==> src/rtl/hpb_multi_if.sv <==
// Host command and RCB write bus for hpb_multi.
// The master side is the host plus the targets; the slave side is the dispatcher.
interface hpb_multi_if #(
    parameter int DATA_WIDTH  = 128,
    parameter int ADDR_WIDTH  = 16,
    parameter int NUM_TARGETS = 4
);
    // host command channel
    logic                      cfg_valid;
    logic                      cfg_ready;
    logic [3:0]                cfg_target;
    logic [ADDR_WIDTH-1:0]     cfg_addr;
    logic [DATA_WIDTH/8-1:0]   cfg_byte_en;
    logic [DATA_WIDTH-1:0]     cfg_data;

    // target write channel
    logic [NUM_TARGETS-1:0]    wr_req;
    logic [ADDR_WIDTH-1:0]     wr_addr;
    logic [DATA_WIDTH-1:0]     wr_data;
    logic [DATA_WIDTH/8-1:0]   wr_byte_en;
    logic [NUM_TARGETS-1:0]    wr_done;

    // status
    logic                      err_valid;
    logic [1:0]                err_code;
    logic [3:0]                err_target;
    logic                      busy;
    logic [15:0]               wr_count;
    logic [15:0]               err_count;

    modport master (
        output cfg_valid, cfg_target, cfg_addr, cfg_byte_en, cfg_data, wr_done,
        input  cfg_ready, wr_req, wr_addr, wr_data, wr_byte_en,
        input  err_valid, err_code, err_target, busy, wr_count, err_count
    );

    modport slave (
        input  cfg_valid, cfg_target, cfg_addr, cfg_byte_en, cfg_data, wr_done,
        output cfg_ready, wr_req, wr_addr, wr_data, wr_byte_en,
        output err_valid, err_code, err_target, busy, wr_count, err_count
    );
endinterface

==> src/rtl/hpb_multi.sv <==
// hpb_multi: queues host write commands in a small FIFO and dispatches them one
// at a time to one of NUM_TARGETS RCB targets, waiting for wr_done or a timeout.
// A popped command sits in the command register for one IDLE cycle before it is
// decoded, so wr_req rises two edges after the command becomes available.
module hpb_multi #(
    parameter int DATA_WIDTH     = 128,
    parameter int ADDR_WIDTH     = 16,
    parameter int NUM_TARGETS    = 4,
    parameter int FIFO_DEPTH     = 4,
    parameter int TIMEOUT_CYCLES = 1024
) (
    input  logic       clk,
    input  logic       reset_n,
    hpb_multi_if.slave bus
);
    localparam int BE_W  = DATA_WIDTH / 8;
    localparam int PTR_W = $clog2(FIFO_DEPTH);
    localparam int TMO_W = (TIMEOUT_CYCLES > 1) ? $clog2(TIMEOUT_CYCLES) : 1;
    localparam logic [TMO_W-1:0] TMO_LAST =
        (TIMEOUT_CYCLES > 0) ? TMO_W'(TIMEOUT_CYCLES - 1) : '0;

    typedef struct packed {
        logic [3:0]            target;
        logic [ADDR_WIDTH-1:0] addr;
        logic [BE_W-1:0]       byte_en;
        logic [DATA_WIDTH-1:0] data;
    } cmd_t;

    typedef enum logic {IDLE, WAIT} state_t;

    state_t                 state, state_nxt;
    cmd_t                   fifo_mem [FIFO_DEPTH];
    logic [PTR_W-1:0]       wr_ptr, rd_ptr;
    logic [PTR_W:0]         count;
    logic                   full, empty, push, pop;
    cmd_t                   in_cmd, cmd;
    logic                   cmd_loaded;
    logic                   tgt_ok, done_sel;
    logic                   issue, inv_err, complete, timeout;
    logic [NUM_TARGETS-1:0] wr_req;
    logic [TMO_W-1:0]       wait_cnt;
    logic                   err_valid;
    logic [1:0]             err_code;
    logic [3:0]             err_target;
    logic [15:0]            wr_count, err_count;

    assign full   = (count == (PTR_W+1)'(FIFO_DEPTH));
    assign empty  = (count == '0);
    assign push   = bus.cfg_valid && !full;
    assign in_cmd = '{target: bus.cfg_target, addr: bus.cfg_addr,
                      byte_en: bus.cfg_byte_en, data: bus.cfg_data};

    assign tgt_ok   = (32'(cmd.target) < NUM_TARGETS);
    // wr_req is one-hot in WAIT, so masking selects only the active target's done
    assign done_sel = |(bus.wr_done & wr_req);

    // State register
    always_ff @(posedge clk) begin
        if (!reset_n) state <= IDLE;
        else          state <= state_nxt;
    end

    // Next state and per-cycle actions: load, decode, complete or time out
    always_comb begin
        state_nxt = state;
        pop       = 1'b0;
        issue     = 1'b0;
        inv_err   = 1'b0;
        complete  = 1'b0;
        timeout   = 1'b0;
        case (state)
            IDLE: begin
                if (cmd_loaded) begin
                    if (tgt_ok) begin
                        issue     = 1'b1;
                        state_nxt = WAIT;
                    end else begin
                        inv_err = 1'b1;
                    end
                end else if (!empty) begin
                    pop = 1'b1;
                end
            end
            WAIT: begin
                // completion wins over a coincident timeout
                if (done_sel) begin
                    complete  = 1'b1;
                    state_nxt = IDLE;
                end else if ((TIMEOUT_CYCLES != 0) && (wait_cnt == TMO_LAST)) begin
                    timeout   = 1'b1;
                    state_nxt = IDLE;
                end
            end
            default: state_nxt = IDLE;
        endcase
    end

    // FIFO pointers and occupancy; push and pop together keep the count
    always_ff @(posedge clk) begin
        if (!reset_n) begin
            wr_ptr <= '0;
            rd_ptr <= '0;
            count  <= '0;
        end else begin
            if (push) wr_ptr <= wr_ptr + PTR_W'(1);
            if (pop)  rd_ptr <= rd_ptr + PTR_W'(1);
            case ({push, pop})
                2'b10:   count <= count + (PTR_W+1)'(1);
                2'b01:   count <= count - (PTR_W+1)'(1);
                default: count <= count;
            endcase
        end
    end

    // FIFO storage; contents need no reset since the pointers gate them
    always_ff @(posedge clk) begin
        if (push) fifo_mem[wr_ptr] <= in_cmd;
    end

    // Command register, request drive and wait counter
    always_ff @(posedge clk) begin
        if (!reset_n) begin
            cmd        <= '0;
            cmd_loaded <= 1'b0;
            wr_req     <= '0;
            wait_cnt   <= '0;
        end else begin
            if (pop) begin
                cmd        <= fifo_mem[rd_ptr];
                cmd_loaded <= 1'b1;
            end else if (issue || inv_err) begin
                cmd_loaded <= 1'b0;
            end
            if (issue) begin
                wr_req   <= NUM_TARGETS'(1) << cmd.target;
                wait_cnt <= '0;
            end else if (complete || timeout) begin
                wr_req <= '0;
            end else if (state == WAIT) begin
                wait_cnt <= wait_cnt + TMO_W'(1);
            end
        end
    end

    // Error pulse and report of the failing command's target
    always_ff @(posedge clk) begin
        if (!reset_n) begin
            err_valid  <= 1'b0;
            err_code   <= 2'd0;
            err_target <= 4'd0;
        end else begin
            err_valid <= inv_err || timeout;
            if (inv_err || timeout) begin
                err_code   <= inv_err ? 2'd1 : 2'd2;
                err_target <= cmd.target;
            end
        end
    end

    // Saturating completion and error counters
    always_ff @(posedge clk) begin
        if (!reset_n) begin
            wr_count  <= '0;
            err_count <= '0;
        end else begin
            if (complete && (wr_count != 16'hFFFF))
                wr_count <= wr_count + 16'd1;
            if ((inv_err || timeout) && (err_count != 16'hFFFF))
                err_count <= err_count + 16'd1;
        end
    end

    assign bus.cfg_ready  = !full;
    assign bus.wr_req     = wr_req;
    assign bus.wr_addr    = cmd.addr;
    assign bus.wr_data    = cmd.data;
    assign bus.wr_byte_en = cmd.byte_en;
    assign bus.err_valid  = err_valid;
    assign bus.err_code   = err_code;
    assign bus.err_target = err_target;
    assign bus.busy       = (state != IDLE) || !empty || cmd_loaded;
    assign bus.wr_count   = wr_count;
    assign bus.err_count  = err_count;
endmodule

==> src/flat_wrapper.sv <==
// flat-port wrapper written by rule: the top's interface ports become plain ports
module hpb_multi_flat 
#(
    parameter int DATA_WIDTH     = 128,
    parameter int ADDR_WIDTH     = 16,
    parameter int NUM_TARGETS    = 4,
    parameter int FIFO_DEPTH     = 4,
    parameter int TIMEOUT_CYCLES = 1024
)
  (clk, reset_n, bus_cfg_valid, bus_cfg_target, bus_cfg_addr, bus_cfg_byte_en, bus_cfg_data, bus_wr_done, bus_cfg_ready, bus_wr_req, bus_wr_addr, bus_wr_data, bus_wr_byte_en, bus_err_valid, bus_err_code, bus_err_target, bus_busy, bus_wr_count, bus_err_count);
  hpb_multi_if #(.DATA_WIDTH(DATA_WIDTH), .ADDR_WIDTH(ADDR_WIDTH), .NUM_TARGETS(NUM_TARGETS)) bus_i ();
  input  logic clk;
  input  logic reset_n;
  input wire logic [$bits(bus_i.cfg_valid)-1:0] bus_cfg_valid;
  input wire logic [$bits(bus_i.cfg_target)-1:0] bus_cfg_target;
  input wire logic [$bits(bus_i.cfg_addr)-1:0] bus_cfg_addr;
  input wire logic [$bits(bus_i.cfg_byte_en)-1:0] bus_cfg_byte_en;
  input wire logic [$bits(bus_i.cfg_data)-1:0] bus_cfg_data;
  input wire logic [$bits(bus_i.wr_done)-1:0] bus_wr_done;
  output wire logic [$bits(bus_i.cfg_ready)-1:0] bus_cfg_ready;
  output wire logic [$bits(bus_i.wr_req)-1:0] bus_wr_req;
  output wire logic [$bits(bus_i.wr_addr)-1:0] bus_wr_addr;
  output wire logic [$bits(bus_i.wr_data)-1:0] bus_wr_data;
  output wire logic [$bits(bus_i.wr_byte_en)-1:0] bus_wr_byte_en;
  output wire logic [$bits(bus_i.err_valid)-1:0] bus_err_valid;
  output wire logic [$bits(bus_i.err_code)-1:0] bus_err_code;
  output wire logic [$bits(bus_i.err_target)-1:0] bus_err_target;
  output wire logic [$bits(bus_i.busy)-1:0] bus_busy;
  output wire logic [$bits(bus_i.wr_count)-1:0] bus_wr_count;
  output wire logic [$bits(bus_i.err_count)-1:0] bus_err_count;
  assign bus_i.cfg_valid = bus_cfg_valid;
  assign bus_i.cfg_target = bus_cfg_target;
  assign bus_i.cfg_addr = bus_cfg_addr;
  assign bus_i.cfg_byte_en = bus_cfg_byte_en;
  assign bus_i.cfg_data = bus_cfg_data;
  assign bus_i.wr_done = bus_wr_done;
  assign bus_cfg_ready = bus_i.cfg_ready;
  assign bus_wr_req = bus_i.wr_req;
  assign bus_wr_addr = bus_i.wr_addr;
  assign bus_wr_data = bus_i.wr_data;
  assign bus_wr_byte_en = bus_i.wr_byte_en;
  assign bus_err_valid = bus_i.err_valid;
  assign bus_err_code = bus_i.err_code;
  assign bus_err_target = bus_i.err_target;
  assign bus_busy = bus_i.busy;
  assign bus_wr_count = bus_i.wr_count;
  assign bus_err_count = bus_i.err_count;
  hpb_multi #(.DATA_WIDTH(DATA_WIDTH), .ADDR_WIDTH(ADDR_WIDTH), .NUM_TARGETS(NUM_TARGETS), .FIFO_DEPTH(FIFO_DEPTH), .TIMEOUT_CYCLES(TIMEOUT_CYCLES)) u_core (.clk(clk), .reset_n(reset_n), .bus(bus_i));
endmodule
==> config.mk <==
export PLATFORM = asap7
export DESIGN_NAME = hpb_multi_flat
export DESIGN_NICKNAME = d
export VERILOG_FILES = /design/src/rtl/hpb_multi_if.sv /design/src/rtl/hpb_multi.sv /design/src/flat_wrapper.sv
export SDC_FILE = /design/constraint.sdc
export NUM_CORES = 1
export LEC_CHECK = 0
export ABC_AREA = 1
export ABC_CLOCK_PERIOD_IN_PS = 520
export BUFFER_PORTS_ARGS = -buffer_cell BUFx2_ASAP7_75t_R
export CAP_MARGIN = 20
export CORE_ASPECT_RATIO = 2
export CORE_MARGIN = 1
export CORE_UTILIZATION = 60
export CORNER = BC
export DETAILED_ROUTE_END_ITERATION = 8
export GPL_TIMING_DRIVEN = 0
export PLACE_DENSITY = 0.82
export SYNTH_ARGS = -nofsm -noshare
export SYNTH_HDL_FRONTEND = slang
export SYNTH_SLANG_ARGS = --single-unit
==> constraint.sdc <==
# times in ps, capacitances in fF
create_clock -name clk -period 520 [get_ports clk]
set_clock_uncertainty 15 [all_clocks]
set_input_delay 52 -clock clk [delete_from_list [all_inputs] [get_ports clk]]
set_output_delay 52 -clock clk [all_outputs]
set_load 5 [all_outputs]
Word-level counts from Yosys, hierarchy flattened
Memory sizes are Yosys's and may differ from the RTL's. A register that Yosys moved wholly into a read port is not among the register bits.
Cells that the tools add are included.
Word-level totals
  register bits: 62
  bits in latches: 0
  RAM bits: 656
  ROM bits: 0
  input bits: 171
  output and inout bits: 205
  logic and storage cells: 75
  memories kept: 1
Operators by class
  $add $sub $neg: 7
  $mul: 0
  div/mod/pow operators: 0
  $lt $le $gt $ge: 1
  equal/unequal tests: 6
  shift operators: 1
  mux-type cells: 25
  bitwise gates (word level): 4
  reductions and logical operators: 18
Memories
  u_core.fifo_mem: depth 4, bits a word 164, rd ports 1, clocked after Yosys merged registers in 1, write ports 1, RTL line hpb_multi.sv:32  | cmd_t fifo_mem [FIFO_DEPTH];
Operator list (count)
  $add 16x1->16 const B: 2
  $ne 16x16->1 const B: 2
  $mux 1: 20
  $add 10x1->10 const B: 1
  $eq 10x10->1 const B: 1
  $mux 4: 2
  $pmux 3 s2: 1
  $reduce_bool 2->1: 3
  $logic_or 1x1->1: 5
  $add 2x1->2 const B: 2
  $and 4x4->4: 1
  $lt 4x3->1 const B: 1
  $reduce_or 4->1: 1
  $shl 1x4->4 const A: 1
  $add 3x1->3 const B: 1
  $eq 3x3->1 const B: 1
  $logic_and 1x1->1: 3
  $logic_not 1->1: 3
  $logic_not 3->1: 1
  $not 1->1: 3
  $sub 3x1->3 const B: 1
  $eq 2x1->1 const B: 1
  $eq 2x2->1 const B: 1
  $mux 2: 1
  other kinds (3): 3

Logic depth before layout (Yosys ltp)
  depth in word-level cells: 7
  mapped depth: 11
  depth with buffers taken out: 11

Least setup slack after synthesis
OpenSTA, ideal clock, no wires.
  kind: flip-flop to flip-flop
  start: register u_core.count[0]
  end: memory u_core.fifo_mem[0][57] (netlist bit)
  library setup time: 15.0 ps
  data arrival time: 197.9 ps
  data required time: 490.0 ps
  path slack: 292.1 ps
  cell stages (with the launch flop): 10
  path buffers: 3
  clock period less this slack: 227.9 ps
  cell sequence: DFFHQNx1 > AND2x4 > NAND2x2 > NAND2x2 > OR3x1 > BUFx6f > BUFx12f > BUFx12f > NAND2x1 > OA21x2
On the way
  longest elaborated chain between the ends: 5
RTL lines
  start: declaration: RTL line hpb_multi.sv:34  | logic [PTR_W:0] count;
  start signal: assignment: RTL line hpb_multi.sv:108  | 2'b10: count <= count + (PTR_W+1)'(1);
  start signal: assignment: RTL line hpb_multi.sv:109  | 2'b01: count <= count - (PTR_W+1)'(1);
  start signal: assignment: RTL line hpb_multi.sv:110  | default: count <= count;
  $eq 3x3->1: RTL line hpb_multi.sv:47  | assign full = (count == (PTR_W+1)'(FIFO_DEPTH));
  $logic_not 1->1
  named net bus_cfg_ready: RTL line flat_wrapper.sv:20  | output wire logic [$bits(bus_i.cfg_ready)-1:0] bus_cfg_ready;
  $logic_and 1x1->1: RTL line hpb_multi.sv:49  | assign push = bus.cfg_valid && !full;
  $mux 1: RTL line hpb_multi.sv:117  | if (push) fifo_mem[wr_ptr] <= in_cmd;
  $mux 1 (not written as such): RTL line hpb_multi.sv:117
  end: declaration: RTL line hpb_multi.sv:32
The timed path passes the listed nets, and every way through them passes these cells.

==> flow_summary.yaml <==
job:
  maxCapViolations: 0
floorplanning:
  initial_core_util: 0.607
  io_pins: 376
  dieHeight_um: 45.8
  die-area_um2: 1090
  rows: 161
  die_x_um: 23.9
  core_area_um2: 948
worst_setup_path:
  critPathMaxFanout: 10
  end_kind: "register"
  cp.required_ps: 569
  crit_arrival_ps: 315
  crit_type: "reg -> reg"
  critPathLaunchType: "register"
timing:
  fmax_mhz: 3770
  fin_setup_tns_ps: 0
  setup_ws_ps: 255
  worst_slew_pin_slew_ps: 83.6
  finalCritPeriodShare: 0.511
  setup_viol: 0
  maxSlewViolCount: 0
  rsz0062_at_grt: "no"
  hold_viol_final: 0
  maxSlewHeadroom: 0.739
  post-route-min-period_ps: 265
power_and_ir_drop:
  leakage_uw: 0.420
  power.density_nw_per_um2: 18100
  ir_worst_vdd_uv: 13900
synthesis:
  ys_ff_latch: 882
  synth_warnings: 1
  yosysMostFrequentCell: "DFFHQNx1"
  avgSynthCellArea_um2: 0.132
  synthFlopType: "DFFHQNx1"
  synth_top_area_frac: 0.447
  synth_cells: 4357
  ys_top_cells_by_count: "DFFHQNx1, AO21x1, OA21x2"
  ys_seq_area_frac: 0.447
  synth_largest_area_cell: "DFFHQNx1"
  synth_area_leaders: "DFFHQNx1, AO21x1, OA21x2, NAND2x1, NOR2x1"
  syn_nets: 4528
  syn_area_um2: 575
  synthDistinctLibCells: 34
  synth-async-reset-ratio: 0
cells_and_area:
  regArea_um2: 257
  multi_input_area_um2: 262
  final_layout_size_suffix_gt1_frac: 0.422
  n_antenna_cell: 0
  n_fill_cell: 4881
  fin_nets: 5355
  area_growth_pct: 15.5
  final_core_util: 0.701
  design_area_um2: 665
clocking:
  cts_tree: "done"
  cts_buffer_depth: 3
  cts-root-buf: "BUFx16f"
  ctsResizeCount: 0
  cts_setup_buffers: 0
  cts.clk_slew.worst_paths_ps: 27
  numCtsBuffers: 39
  htree_levels: 2
  cts_hold_buf: 412
  cts_sinks: 882
  clock_latency_ps: 72
placement:
  post-place-ws_ps: 261
  place.detailed.hpwl_um: 10600
  place_area_um2: 612
  io_buffers: 374
  gp_congestion: 0.595
detailed_routing:
  wl_m2_um: 4460
  via_count: 41300
  drtPass1Iterations: 5
  via_per_inst: 7.46
  wl_m4_um: 1570
  ant_nets: 0
  drt-total-wl_um: 14400
  drc_errors: 0
  wl_m3_um: 7990
  wl_per_cell_um: 2.61
  drt-initial-drc-count: 616
hold_path:
  hold_class: "in -> reg"
global_route:
  gr-total-overflow: 0
  grt_first_pass_wirelength_um: 21400
  grt.total_usage: 0.155
  grt_pass1_vias: 38700
  grt_max_degree: 31
status:
  status: "complete, no violations"
==> power breakdown <==
part	switching [µW]	total (µW)	internal, µW
clock network	897	2140	1240
logic	2540	5170	2630
registers	608	4730	4120
==> routing by layer <==
metal  track usage  share of wire  vias to the layer above
M7               0              0                        -
M3           0.368           0.55                     2541
M5          0.0300          0.029                        0
M6               0              0                        0
M1               -              -                    15800
M4          0.0295           0.11                      291
M2           0.317           0.31                    22600
==> worst paths after layout <==
check | endpoint | cells after the start | slack (ps) | from
hold / removal | u_core.fifo_mem[0][0]$_DFFE_PP_ | 4 | 6 | bus_cfg_data[0]
hold reg to reg | u_core.bus.wr_count[9]$_SDFFE_PN0P_ | 1 | 21 | u_core.bus.wr_count[9]$_SDFFE_PN0P_
setup reg to reg | u_core.bus.wr_data[92]$_SDFFE_PN0P_ | 7 | 255 | u_core.rd_ptr[0]$_SDFFE_PN0P_
setup / recovery | u_core.bus.wr_data[92]$_SDFFE_PN0P_ | 7 | 255 | u_core.rd_ptr[0]$_SDFFE_PN0P_
==> worst max-delay path, stage by stage (launching register included) <==
cell,delay [ps]
DFFHQNx1,36
BUFx2,22
INVx1,37
BUFx2,38
NAND2x1,30
BUFx2,42
NOR2x1,13
OA21x2,19
==> kinds of logic (layout without fill, tap and decap cells) <==
family / count (synthesis) / count (layout) / synth area share
xor gates and xnor gates: 21 / 21 / 0.00585
DFF: 882 / 882 / 0.447
buffers and inverters: 720 / 1575 / 0.0980
and+or+nand+nor: 1099 / 1099 / 0.170
AOI/OAI and AO/OA: 1635 / 1635 / 0.279
==> flip-flops by register name (all words and copies together), names as in the netlist, 2 cells and up <==
name,cells
u_core.bus.wr_data,128
u_core.wr_ptr,2
u_core.bus.wr_byte_en,16
u_core.bus.err_target,4
u_core.rd_ptr,2
u_core.count,3
u_core.bus.wr_count,16
u_core.bus.wr_addr,16
u_core.wait_cnt,10
u_core.cmd,4
u_core.bus.err_count,16
u_core.fifo_mem,656
u_core.bus.wr_req,4
u_core.bus.err_code,2
==> layout by cell type, fill, tap and decap left out, drive strengths merged, types with 56 or more instances in the layout <==
cell,instances
BUF,1327
DFFHQN,882
AO21,781
OA21,642
NAND2,455
NOR2,453
INV,247
AOI21,101
OR2,84
AND2,74
OAI22,56
==> stage by stage <==
stage | power, µW | hold slack, ps | std cells
after floorplan | 9000 | 20.2 | 4357
after global placement | 9790 | 21.1 | 5053
after detailed placement | 9830 | 21.3 | 5053
after CTS | 12000 | 0.0161 | 5534
final | 12000 | 5.76 | 5534
after global routing | 12300 | 2.48 | 5534
==> layout make-up <==
cell class	instances	share of cell area
Clock buffer	62	0.0326
Tap cell	322	0.0141
Inverter	241	0.0160
Clock inverter	7	0.00127
Timing Repair Buffer	786	0.0862
Buffer	479	0.0688
Multi-Input combinational cell	2755	0.394
Sequential cell	882	0.387
Note: power is estimated with default switching activity, not from simulation.
